File: src/rtl/spi_master.sv
`default_nettype none
// ============================================================================
// Module      : spi_master
// Description : Single-channel SPI master, mode 0 (CPOL=0, CPHA=0), MSB
//               first. Shifts one W_DATA-bit word out on MOSI while
//               capturing W_DATA bits from MISO. The serial clock is derived
//               from clk, with CLK_DIV clk cycles per spi_clk half-period.
// Revision    : 1.0 - initial release
// ----------------------------------------------------------------------------
// Ports
//   clk         in   system clock, rising-edge active
//   rst         in   asynchronous, active-high reset
//   tx_data_i   in   word to transmit, sampled only on acceptance
//   tx_valid_i  in   load strobe, accepted only while idle
//   rx_data_o   out  last fully received word
//   rx_valid_o  out  one-cycle pulse when rx_data_o updates
//   miso_i      in   serial input, must already be synchronous to clk
//   spi_clk_o   out  serial clock, idles low
//   mosi_o      out  serial output
// ----------------------------------------------------------------------------
// Build option
//   SPI_MASTER_LOOPBACK_EN : when defined, the receive path samples the
//                            internal MOSI value instead of miso_i, so the
//                            received word equals the transmitted word.
// ============================================================================
module spi_master #(
  parameter int W_DATA  = 32,
  parameter int CLK_DIV = 2
) (
  input  logic              clk,
  input  logic              rst,
  input  logic [W_DATA-1:0] tx_data_i,
  input  logic              tx_valid_i,
  output logic [W_DATA-1:0] rx_data_o,
  output logic              rx_valid_o,
  input  logic              miso_i,
  output logic              spi_clk_o,
  output logic              mosi_o
);

  // A one-bit divider counter is kept even for CLK_DIV = 1 so the
  // declaration never collapses to zero width.
  localparam int DIV_W = (CLK_DIV > 1) ? $clog2(CLK_DIV) : 1;
  localparam int BIT_W = $clog2(W_DATA);

  localparam logic [DIV_W-1:0] C_DIV_LAST = DIV_W'(CLK_DIV - 1);
  localparam logic [BIT_W-1:0] C_BIT_LAST = BIT_W'(W_DATA - 1);

  typedef enum logic [1:0] {
    IDLE = 2'd0,
    LOW  = 2'd1,
    HIGH = 2'd2,
    DONE = 2'd3
  } state_t;

  state_t              state_q;
  // Holds only the bits not yet presented on MOSI: the MSB goes straight
  // into mosi_q on acceptance, so the shifter is one bit narrower than the
  // word and every stored bit is eventually driven out.
  logic [W_DATA-2:0]   pending_q;
  logic [W_DATA-1:0]   rx_shift_q;
  logic [BIT_W-1:0]    bit_cnt_q;
  logic [DIV_W-1:0]    div_cnt_q;
  logic                spi_clk_q;
  logic                mosi_q;
  logic [W_DATA-1:0]   rx_data_q;
  logic                rx_valid_q;

  logic                w_sample_bit;
  logic                w_div_last;

`ifdef SPI_MASTER_LOOPBACK_EN
  // miso_i is deliberately masked off; it stays in the expression only so
  // the port is not reported as dangling.
  assign w_sample_bit = mosi_q | (miso_i & 1'b0);
`else
  assign w_sample_bit = miso_i;
`endif

  assign w_div_last = (div_cnt_q == C_DIV_LAST);

  always_ff @(posedge clk or posedge rst) begin
    if (rst) begin
      state_q    <= IDLE;
      pending_q  <= '0;
      rx_shift_q <= '0;
      bit_cnt_q  <= '0;
      div_cnt_q  <= '0;
      spi_clk_q  <= 1'b0;
      mosi_q     <= 1'b0;
      rx_data_q  <= '0;
      rx_valid_q <= 1'b0;
    end else begin
      // Completion strobe is a single-cycle pulse; only DONE raises it.
      rx_valid_q <= 1'b0;

      case (state_q)
        IDLE: begin
          spi_clk_q <= 1'b0;
          mosi_q    <= 1'b0;
          if (tx_valid_i) begin
            pending_q <= tx_data_i[W_DATA-2:0];
            mosi_q    <= tx_data_i[W_DATA-1];
            bit_cnt_q <= '0;
            div_cnt_q <= '0;
            state_q   <= LOW;
          end
        end

        LOW: begin
          if (w_div_last) begin
            // Rising spi_clk edge: the slave samples MOSI, we sample MISO.
            div_cnt_q  <= '0;
            spi_clk_q  <= 1'b1;
            rx_shift_q <= {rx_shift_q[W_DATA-2:0], w_sample_bit};
            state_q    <= HIGH;
          end else begin
            div_cnt_q <= div_cnt_q + DIV_W'(1);
          end
        end

        HIGH: begin
          if (w_div_last) begin
            // Falling spi_clk edge: the only place MOSI advances mid-word.
            div_cnt_q <= '0;
            spi_clk_q <= 1'b0;
            if (bit_cnt_q == C_BIT_LAST) begin
              state_q <= DONE;
            end else begin
              bit_cnt_q <= bit_cnt_q + BIT_W'(1);
              mosi_q    <= pending_q[W_DATA-2];
              pending_q <= {pending_q[W_DATA-3:0], 1'b0};
              state_q   <= LOW;
            end
          end else begin
            div_cnt_q <= div_cnt_q + DIV_W'(1);
          end
        end

        DONE: begin
          rx_data_q  <= rx_shift_q;
          rx_valid_q <= 1'b1;
          mosi_q     <= 1'b0;
          state_q    <= IDLE;
        end

        default: begin
          state_q <= IDLE;
        end
      endcase
    end
  end

  assign rx_data_o  = rx_data_q;
  assign rx_valid_o = rx_valid_q;
  assign spi_clk_o  = spi_clk_q;
  assign mosi_o     = mosi_q;

endmodule
`default_nettype wire

File: config.mk
export PLATFORM = asap7
export DESIGN_NAME = spi_master
export DESIGN_NICKNAME = d
export VERILOG_FILES = /design/src/rtl/spi_master.sv
export SDC_FILE = /design/constraint.sdc
export NUM_CORES = 1
export LEC_CHECK = 0
export BUFFER_PORTS_ARGS = -buffer_cell BUFx3_ASAP7_75t_R
export CAP_MARGIN = 20
export CORE_MARGIN = 2
export CORE_UTILIZATION = 50
export CORNER = WC
export CTS_CLUSTER_SIZE = 8
export DETAILED_ROUTE_END_ITERATION = 8
export GPL_ROUTABILITY_DRIVEN = 0
export MAX_ROUTING_LAYER = M5
export PLACE_DENSITY = 0.72
export SLEW_MARGIN = 30
export SYNTH_ARGS = -nofsm -noshare
export SYNTH_HDL_FRONTEND = slang
export SYNTH_SLANG_ARGS = --single-unit
File: constraint.sdc
# times in ps, capacitances in fF
create_clock -name clk -period 540 [get_ports clk]
set_input_delay 0 -clock clk [delete_from_list [all_inputs] [get_ports clk]]
set_output_delay 0 -clock clk [all_outputs]
set_load 0.5 [all_outputs]
Word level (Yosys, flattened, before mapping)
Index checks and enable logic that the tools add are counted.
- flip-flop bits (word level): 106
- bits of input ports: 36
- output and inout bits: 35
- logic and storage cells: 55
- $add $sub $neg: 2
- equal/unequal tests: 8
- muxes and demuxes: 24
- reductions and logical operators: 12
- operators with widths (cell ; number):
    31-bit 2-to-1 mux ; 3
    31-bit case mux with 2 select lines ; 1
    5-bit 2-to-1 mux ; 3
    5-bit case mux with 2 select lines ; 1
    3-bit AND reduction ; 3
    1-bit 2-to-1 mux ; 8
    2-bit 2-to-1 mux ; 4
    2-bit inequality test (second input constant) ; 4
    2-bit case mux with 4 select lines ; 1
    1-bit case mux with 3 select lines ; 2
    3-bit nonzero test ; 2
    5-bit by 1-bit adder with 5-bit output (second input constant) ; 1
    5-bit == test (second input constant) ; 1
    2-bit == test (second input constant) ; 2
    2-bit AND reduction ; 2
    4-bit AND reduction ; 1
    2-bit nonzero test ; 2
    2-bit by 1-bit == test with 1-bit output (second input constant) ; 1
    2-bit logical NOT ; 1
    1-bit case mux with 2 select lines ; 1
    2-bit OR reduction ; 1
    1-bit adder (second input constant) ; 1

Logic depth before layout (Yosys ltp)
Gate-level depths: netlist of the first run.
- depth after elaboration: 4
- depth in mapped cells: 6
- depth with buffers taken out: 4

Worst setup path after synthesis of the first run
Ideal clock, no wire load.
- path type: register -> register
- start: register bit_cnt_q[1]
- end: register pending_q[10]
- library setup time: 34.0 ps
- arrival time: 389.3 ps
- required time: 506.0 ps
- setup slack: 116.7 ps
- stages on the path, launching flop included: 7
- buffers on the path: 2
- clock period less this slack: 423.3 ps
- cell sequence: DFFASRHQNx1 OR5x1 BUFx3 OR3x2 NAND2x2 BUFx6f OA21x2
- word-level cells in the longest chain between the ends: 3
- ends and longest elaborated chain (what ; RTL line ; text):
    start: declaration ; 62 ; logic [BIT_W-1:0] bit_cnt_q;
    start signal: assignment ; 130 ; bit_cnt_q <= bit_cnt_q + BIT_W'(1);
    5-bit == test ; 127 ; if (bit_cnt_q == C_BIT_LAST) begin
    2-bit inequality test (no source line) ; - ;
    4-bit AND reduction (no source line) ; - ;
    end signal: assignment ; 102 ; pending_q <= tx_data_i[W_DATA-2:0];
    end signal: assignment ; 132 ; pending_q <= {pending_q[W_DATA-3:0], 1'b0};
    end: declaration ; 60 ; logic [W_DATA-2:0] pending_q;
No other way between the ends.
A chain may end at the register's enable or synchronous reset.

Final worst setup path of the first run
- start: register bit_cnt_q[1]
- end: register pending_q[4]
Same word-level chain as after synthesis.

==> results of run 1 <==
==> worst min-delay path: cells and delay by family <==
family                 cells  cell delay (ps)
AO/OA/AOI/OAI              2               63
buffers and inverters      3               74
==> sequential cells by signal, indices dropped and copies added (netlist names) <==
register / cells
bit_cnt_q: 5
div_cnt_q: 1
mosi_o: 1
pending_q: 31
rx_data_o: 32
rx_shift_q: 32
rx_valid_o: 1
spi_clk_o: 1
state_q: 2
==> cell usage after synthesis, types with 3 or more instances <==
cell type / n
AND2x2: 34
AND3x1: 34
AO21x1: 67
AOI21x1: 32
BUFx2: 28
BUFx3: 4
BUFx6f: 3
DFFASRHQNx1: 106
INVx1: 75
NAND2x1: 36
NOR2x1: 3
OA211x2: 3
OA21x2: 67
OR4x1: 3
==> timing repair <==
| item | 4_1_cts | 5_1_grt |
|---|---|---|
| hold buffers | 75 | 8 |
| gates resized for setup | 0 | 0 |
| endpoints found under the setup margin | 0 | 1 |
| endpoints found under the hold margin | 79 | 8 |
==> report_power, final <==
part           switching (mW)  internal (mW)  total (mW)
clock                  0.0621         0.0353      0.0975
sequential             0.0469          0.312       0.359
combinational           0.173          0.197       0.370
total                   0.282          0.544       0.827
==> metrics by stage <==
step / area, um^2 / std cells / power (mW) / utilization
2_1_floorplan: 79.29 / 616 / 0.6538 / -
3_3_place_gp: 86.53 / 754 / 0.7176 / 0.5995
3_5_place_dp: 87.35 / 757 / 0.7264 / 0.6052
4_1_cts: 94.74 / 848 / 0.8287 / 0.6564
5_1_grt: 95.41 / 857 / 0.8610 / 0.6610
6_report: 95.41 / 857 / 0.8266 / 0.6610
==> cell type report <==
cell class                 count  area, um^2
inverter                      75       3.339
sequential                   106       40.18
tie                          106       4.636
timing repair buffer         171       14.32
clock buffer                  10       1.123
fill                         761       48.93
multi-input combinational    295       28.45
clock inverter                 6      0.8019
tap                           88       2.566
==> path summary, 6_finish.rpt <==
kind | from | endpoint | slack [ps] | cells after the start
setup / recovery | bit_cnt_q[1]$_DFFE_PP0P_ | pending_q[4]$_DFFE_PP0P_ | 28 | 4
max in group asynchronous | rst | bit_cnt_q[2]$_DFFE_PP0P_ | 345 | 9
hold reg to reg | rx_shift_q[31]$_DFFE_PP0P_ | rx_shift_q[31]$_DFFE_PP0P_ | 88 | 1
min in group asynchronous | rst | pending_q[15]$_DFFE_PP0P_ | 30 | 7
hold / removal | tx_data_i[9] | pending_q[9]$_DFFE_PP0P_ | 8 | 5
setup reg to reg | bit_cnt_q[1]$_DFFE_PP0P_ | pending_q[4]$_DFFE_PP0P_ | 28 | 4
==> logic make-up after synthesis <==
group	Yosys count	share of synthesized area
other	1	0.0005856
and+or+nand+nor	120	0.1452
buffers and inverters	110	0.08179
DFF	106	0.5380
AOI/OAI and AO/OA	174	0.2344
==> per-layer routing <==
metal  part of all wire  up-vias  global-route usage
M1                    -     2064                   -
M2                 0.36     2970              0.1406
M3                 0.51      278              0.1356
M4                0.087       46             0.01997
M5                0.042        0             0.02661
M6                    0        0                   -
M7                    0        -                   -
==> out/metrics.csv, run 1 <==
stage;metric;value;unit
global_route;largest net degree at the start of global routing;42;
place;dpl hpwl;980.5;um
route;routed len/inst;1.656;um
route;Post-Route WL;1419;um
route;first-pass detailed-route iteration total;4;
synth;top cells by area, synth;DFFASRHQNx1 (54%), OA21x2 (9.2%), AO21x1 (7.8%);
finish;share of layout cells above drive strength 1;0.3849;
critical_path;CP bufs+invs;0;
critical_path;Worst Path Arrival;585;ps
route;WL M3;718;um
global_route;first-pass GRT wire length;2327;um
clock_tree;H-tree levels;3;
synth;Yosys top cell area share;0.5380;
critical_path;CP delay by family, top;simple AND/OR/NAND/NOR gates;
timing;worst clock skew;7.923;ps
synth;synthesized flop and latch total;106;
clock_tree;CTS tree;built;
synth;ys async rst share;1.000;
critical_path;crit path max-delay cell type;DFFASRHQNx1;
route;length of routed wiring on M2;517;um
finish;commonest non-fill, non-tap cells in the layout;DFFASRHQNx1 (106), TIEHIx1 (106), BUFx2 (90);
critical_path;required time of the critical path;612;ps
power_and_ir_drop;pwr dens;8664;nW/um^2
die;die area;263.2;um^2
global_route;grt ovf;0;
timing;Fmax;1951;MHz
timing;worst rel slew slack;0.4075;
hold_path;Worst Hold Class;in2reg;
clock_tree;root buf cell;BUFx4;
critical_path;worst setup path category;reg2reg;
critical_path;Worst path max stage delay;125;ps
global_route;overall fraction of global-route tracks in use;0.08624;
synth;leading area contributor after synthesis;DFFASRHQNx1;
critical_path;critical path capture point type;register;
timing;RSZ-0062 raised after global routing;false;
place;dpl ws;42.46;ps
finish;antenna cells;0;
timing;Tcrit/Tclk final;0.9490;
route;Starting DRT DRC Count;78;
clock_tree;Skew-Pair Late Insertion Delay;99;ps
die;die span in x;16.22;um
timing;final setup fails;0;
synth;Cells after Synth;511;
finish;nets;800;
clock_tree;Post-CTS Setup Bufs;0;
die;die height;16.22;um
route;M4 wire len;124;um
die;Rows;44;
route;Routed Antenna Nets;0;
synth;Primary FF master, synth;DFFASRHQNx1;
timing;actual slew at the worst max-slew pin;189.6;ps
timing;final worst slack;27.52;ps
critical_path;CP Launch Type;register;
critical_path;CP Max Fanout;16;
synth;Ys Warns;1;
timing;hold slack;7.545;ps
synth;syn avg cell area;0.1462;um^2
critical_path;crit-path cells;OR5x1, OR3x2, NAND2x1, OA21x2;
power_and_ir_drop;Leakage;953.4;nW
synth;Synth Cell Area;74.69;um^2
route;routed vias;5358;
clock_tree;CTS sink count;106;
timing;final critical-path required period;512.5;ps
synth;Yosys cell types;27;
place;buffers added on ports;70;
job;max-cap viol count;0;
clock_tree;clock-pin slew on the worst setup and hold paths;46;ps
clock_tree;Max Buffers Root-to-Sink;2;
timing;setup TNS;0;ps
finish;synthesis-to-finish area growth;27.74;%
die;Initial Util;0.5175;
global_route;number of global-route vias before repair;5094;
clock_tree;Num CTS Buffers;9;
synth;sequential-to-total area share from yosys stat;0.5380;
die;io pins;71;
die;core area;144.3;um^2
status;outcome;finished clean;
timing;Final Slew Violations;0;
power_and_ir_drop;Worst VDD drop;2.727;mV
timing;Hold Fails Final Rpt;0;
route;via/cell ratio;6.252;
route;DRC viols;0;
Power figures use the tool's default switching activity.
==> run 2: changes to the inputs <==
- ABC_AREA: unset -> 1
- CORE_MARGIN: 2 -> 1
==> out/metrics.csv, run 2 <==
stage;metric;value;unit
status;outcome;finished clean;
global_route;largest net degree at the start of global routing;66;
finish;nets;859;
power_and_ir_drop;Tot Pwr;0.6512;mW
critical_path;Worst path max stage delay;168;ps
critical_path;CP bufs+invs;3;
die;die area;212.3;um^2
critical_path;crit-path cells;INVx4, NOR2x2, BUFx3, NOR2x1, BUFx2, AO21x1, OAI21x1;
power_and_ir_drop;Leakage;1019;nW
synth;syn avg cell area;0.1431;um^2
finish;Design Area, Final;99.48;um^2
route;Routed Antenna Nets;0;
clock_tree;PostCTS Resize Cnt;0;
critical_path;Worst Path Arrival;547;ps
critical_path;CP delay by family, top;flip-flops;
finish;share of layout cells above drive strength 1;0.2633;
global_route;first-pass GRT wire length;2363;um
timing;Hold Fails Final Rpt;0;
synth;synth cell count leaders;DFFASRHQNx1 (106), INVx1 (106), AO21x1 (102);
timing;final setup fails;0;
power_and_ir_drop;Worst VDD drop;2.839;mV
timing;worst rel slew slack;0.3973;
job;max-cap viol count;0;
synth;top cells by area, synth;DFFASRHQNx1 (51%), AO21x1 (11%), NOR2x1 (11%);
clock_tree;CTS sink count;106;
clock_tree;Num CTS Buffers;9;
route;DRC viols;0;
global_route;M3 usage in global routing;0.1694;
place;dpl hpwl;878.9;um
critical_path;critical path capture point type;register;
timing;final critical-path required period;482.0;ps
route;first-pass detailed-route iteration total;3;
critical_path;CP Launch Type;register;
clock_tree;Max Buffers Root-to-Sink;2;
timing;hold slack;3.570;ps
synth;sequential-to-total area share from yosys stat;0.5086;
synth;Ys Warns;1;
synth;Yosys top cell area share;0.5086;
timing;final worst slack;57.97;ps
global_route;number of global-route vias before repair;5344;
hold_path;Worst Hold Class;in2reg;
timing;Tcrit/Tclk final;0.8926;
finish;antenna cells;0;
die;Initial Util;0.5078;
finish;commonest non-fill, non-tap cells in the layout;BUFx2 (109), DFFASRHQNx1 (106), TIEHIx1 (106);
clock_tree;root buf cell;BUFx4;
timing;setup TNS;0;ps
route;via/cell ratio;5.865;
synth;Primary FF master, synth;DFFASRHQNx1;
power_and_ir_drop;pwr dens;6546;nW/um^2
die;Rows;46;
clock_tree;H-tree levels;3;
global_route;overall fraction of global-route tracks in use;0.1082;
global_route;M2 Use GR;0.1906;
global_route;grt ovf;0;
die;die height;14.57;um
route;Starting DRT DRC Count;127;
timing;worst clock skew;7.570;ps
clock_tree;clock-pin slew on the worst setup and hold paths;42;ps
die;die span in x;14.57;um
synth;Cells after Synth;552;
synth;leading area contributor after synthesis;DFFASRHQNx1;
synth;Yosys cell types;23;
clock_tree;Post-CTS Setup Bufs;0;
place;buffers added on ports;70;
route;Post-Route WL;1360;um
global_route;GR peak layer;M2;
clock_tree;Skew-Pair Late Insertion Delay;98;ps
route;routed len/inst;1.478;um
timing;Final Slew Violations;0;
place;dpl ws;83.51;ps
route;routed vias;5396;
die;io pins;71;
synth;ys async rst share;1.000;
synth;synthesized flop and latch total;106;
die;core area;155.6;um^2
clock_tree;CTS tree;built;
critical_path;crit path max-delay cell type;DFFASRHQNx1;
critical_path;worst setup path category;reg2reg;
timing;Fmax;2075;MHz
timing;RSZ-0062 raised after global routing;false;
finish;synthesis-to-finish area growth;25.91;%
finish;most common cell after layout, fill and taps aside;BUFx2;
synth;Synth Cell Area;79.01;um^2
global_route;GR Util M4;0.01813;
place;Cell Area, Placed;90.12;um^2
critical_path;required time of the critical path;604;ps
critical_path;CP Max Fanout;29;
timing;actual slew at the worst max-slew pin;192.9;ps
-- run 2: changes by cell type in the layout (fill, tap and decap cells not counted), sizes merged, moves of 3 or more --
cell and change:
AND2 -31, AND3 -31, AO21 +35, AOI21 -27
BUF +18, INV +31, NAND2 -24, NOR2 +102
OA21 -67, OA211 -3, OAI21 +70, OR3 -3
OR4 -3
-- run 2: cell type report --
class	instances	area, um^2
tie cells	106	4.636
flip-flops and latches	106	40.18
inverters	108	4.913
repair buffers	186	15.50
clock buffers	13	1.443
well taps	92	2.683
clock inverters	3	0.2624
multi-input cells	306	29.86
fillers	827	56.12
-- run 2: final timing paths --
| kind | start | endpoint | slack (ps) | depth (start not counted) |
|---|---|---|---|---|
| min in group asynchronous | rst | pending_q[8]$_DFFE_PP0P_ | 15 | 6 |
| worst min register to register | pending_q[11]$_DFFE_PP0P_ | pending_q[11]$_DFFE_PP0P_ | 97 | 3 |
| worst min-delay path | tx_data_i[6] | pending_q[6]$_DFFE_PP0P_ | 4 | 6 |
| worst max-delay path | state_q[0]$_DFFE_PP0P_ | pending_q[16]$_DFFE_PP0P_ | 58 | 7 |
| worst max register to register | state_q[0]$_DFFE_PP0P_ | pending_q[16]$_DFFE_PP0P_ | 58 | 7 |
| max in group asynchronous | rst | rx_shift_q[21]$_DFFE_PP0P_ | 415 | 7 |
-- run 2: routing by layer --
| metal | vias up | part of all wire | routed length, um |
|---|---|---|---|
| M7 | - | 0 | 0 |
| M6 | 0 | 0 | 0 |
| M5 | 0 | 0.036 | 49 |
| M4 | 47 | 0.074 | 100 |
| M3 | 265 | 0.51 | 687 |
| M2 | 2947 | 0.38 | 523 |
| M1 | 2137 | - | - |
-- run 2: power by group --
part / internal [mW] / switching, mW / total (mW)
Sequential: 0.210 / 0.0377 / 0.247
Combinational: 0.127 / 0.178 / 0.306
Clock: 0.0397 / 0.0581 / 0.0978
-- run 2: repair_timing --
item	CTS	global route
hold buffers	104	1
endpoints found under the hold margin	103	1
endpoints found under the setup margin	0	0
-- run 2: through the flow --
stage,util,cells
6_report,0.6393,920
5_1_grt,0.6393,920
4_1_cts,0.6389,919
3_5_place_dp,0.5792,799
3_3_place_gp,0.5751,797
2_1_floorplan,-,657
-- run 2: tightest hold or removal path, cell delays in order --
cell and delay [ps]:
BUFx2 23, BUFx3 25, BUFx2 28, NOR2x1 15
AO21x1 23, OAI21x1 14
-- run 2: logic make-up (layout without fill, tap and decap cells) --
logic type / after synthesis / in the layout / synth area share
compound gates: 178 / 178 / 0.2251
xor+xnor: 1 / 1 / 0.002030
buf+inv: 139 / 310 / 0.1129
flops: 106 / 106 / 0.5086
other cells: 1 / 106 / 0.0005536
simple gates: 127 / 127 / 0.1508
==> run 3: changes to the inputs <==
- CORE_ASPECT_RATIO: unset -> 1.75
- RECOVER_POWER: unset -> 100
==> out/metrics.csv, run 3 (synthesis gave the netlist of run 2 again) <==
stage;metric;value;unit
clock_tree;clock-pin slew on the worst setup and hold paths;51;ps
die;die area;214.3;um^2
critical_path;critical path capture point type;register;
route;Post-Route WL;1346;um
critical_path;crit path max-delay cell type;DFFASRHQNx1;
power_and_ir_drop;Leakage;975.9;nW
die;io pins;71;
place;dpl ws;73.01;ps
die;die height;18.63;um
critical_path;worst setup path category;reg2reg;
route;routed vias;5365;
clock_tree;H-tree levels;3;
clock_tree;Skew-Pair Late Insertion Delay;100;ps
timing;worst clock skew;8.772;ps
clock_tree;Num CTS Buffers;9;
place;Cell Area, Placed;90.73;um^2
critical_path;reg2reg setup slack;33;ps
timing;Hold Fails Final Rpt;0;
clock_tree;Post-CTS Setup Bufs;0;
die;die span in x;11.50;um
clock_tree;Max Buffers Root-to-Sink;2;
finish;antenna cells;0;
timing;RSZ-0062 raised after global routing;false;
die;Initial Util;0.5076;
global_route;largest net degree at the start of global routing;66;
route;first-pass detailed-route iteration total;4;
clock_tree;Hold Buf Count CTS;110;
critical_path;crit-path cells;INVx4, AOI21x1, NAND2x2, BUFx3, OAI21x1, OAI21x1;
critical_path;CP delay by family, top;flip-flops;
clock_tree;CTS sink count;106;
power_and_ir_drop;pwr dens;6550;nW/um^2
timing;final critical-path required period;507.1;ps
timing;setup TNS;0;ps
route;routed len/inst;1.408;um
place;Post-Place Cells;830;
critical_path;CP bufs+invs;2;
critical_path;most used cell along the critical path;OAI21x1;
critical_path;Worst path max stage delay;167;ps
critical_path;CP Launch Type;register;
route;DRC viols;0;
finish;Design Area, Final;100.4;um^2
finish;nets;865;
critical_path;required time of the critical path;604;ps
timing;final setup fails;0;
route;via/cell ratio;5.612;
power_and_ir_drop;Worst VDD drop;3.294;mV
route;Starting DRT DRC Count;138;
global_route;overall fraction of global-route tracks in use;0.1054;
finish;most common cell after layout, fill and taps aside;BUFx2;
finish;Finished Layout Cells;956;
finish;commonest non-fill, non-tap cells in the layout;BUFx2 (152), INVx1 (106), DFFASRHQNx1 (106), TIEHIx1 (106);
timing;Final Slew Violations;105;
timing;Fmax;1972;MHz
global_route;grt ovf;0;
place;dpl hpwl;890;um
finish;synthesis-to-finish area growth;27.13;%
job;max-cap viol count;0;
global_route;first-pass GRT wire length;2344;um
clock_tree;CTS tree;built;
critical_path;CP Max Fanout;29;
clock_tree;root buf cell;BUFx4;
hold_path;Worst Hold Class;in2reg;
finish;share of layout cells above drive strength 1;0.2662;
status;failing checks;max-slew violations;
status;outcome;finished with violations;
global_route;number of global-route vias before repair;5355;
timing;worst rel slew slack;-0.1444;
timing;final worst slack;32.87;ps
place;buffers added on ports;70;
die;Rows;61;
finish;fillers;810;
timing;Tcrit/Tclk final;0.9391;
die;core area;155.6;um^2
route;Routed Antenna Nets;0;
timing;actual slew at the worst max-slew pin;366.2;ps
critical_path;Worst Path Arrival;571;ps
power_and_ir_drop;Tot Pwr;0.6579;mW
[run 3: worst paths after layout]
check	startpoint	endpoint	cells past startpoint
min in group asynchronous	rst	pending_q[8]$_DFFE_PP0P_	6
setup / recovery	state_q[0]$_DFFE_PP0P_	pending_q[9]$_DFFE_PP0P_	6
setup reg to reg	state_q[0]$_DFFE_PP0P_	pending_q[9]$_DFFE_PP0P_	6
hold / removal	tx_valid_i	bit_cnt_q[4]$_DFFE_PP0P_	6
max in group asynchronous	rst	pending_q[9]$_DFFE_PP0P_	7
hold reg to reg	pending_q[16]$_DFFE_PP0P_	pending_q[16]$_DFFE_PP0P_	3
[run 3: cell type report]
type	count	area, um^2	area share
flip-flops and latches	106	40.18	0.4001
multi-input cells	306	29.74	0.2961
repair buffers	192	14.81	0.1475
inverters	108	4.870	0.04848
tie cells	106	4.636	0.04616
well taps	122	3.558	0.03542
clock inverters	6	1.516	0.01510
clock buffers	10	1.123	0.01118
[run 3: stage by stage]
| step | util | hold WS (ps) |
|---|---|---|
| floorplan | - | 9.104 |
| global placement | 0.5830 | 35.01 |
| detailed placement | 0.5830 | 35.02 |
| CTS | 0.6521 | 2.438 |
| global route | 0.6453 | 5.443 |
| finish | 0.6453 | 7.713 |
[run 3: tightest hold or removal path, stage by stage]
cell	delay, ps
BUFx2	20
BUFx3	23
BUFx2	28
INVx1	19
NOR2x1	27
AOI21x1	17
[run 3: power by group]
group / internal (mW) / switching (mW) / leakage, nW / total, mW
clock: 0.0377 / 0.0686 / 32.6 / 0.106
combinational: 0.125 / 0.179 / 731 / 0.304
sequential: 0.210 / 0.0378 / 213 / 0.248
[run 3: metal layers]
layer / share of wire / wire, um / GRT usage / vias up
M7: 0 / 0 / - / -
M6: 0 / 0 / - / 0
M5: 0.027 / 37 / 0.02418 / 0
M4: 0.059 / 80 / 0.01810 / 42
M3: 0.54 / 732 / 0.1809 / 236
M2: 0.37 / 495 / 0.1690 / 2938
M1: - / - / - / 2149
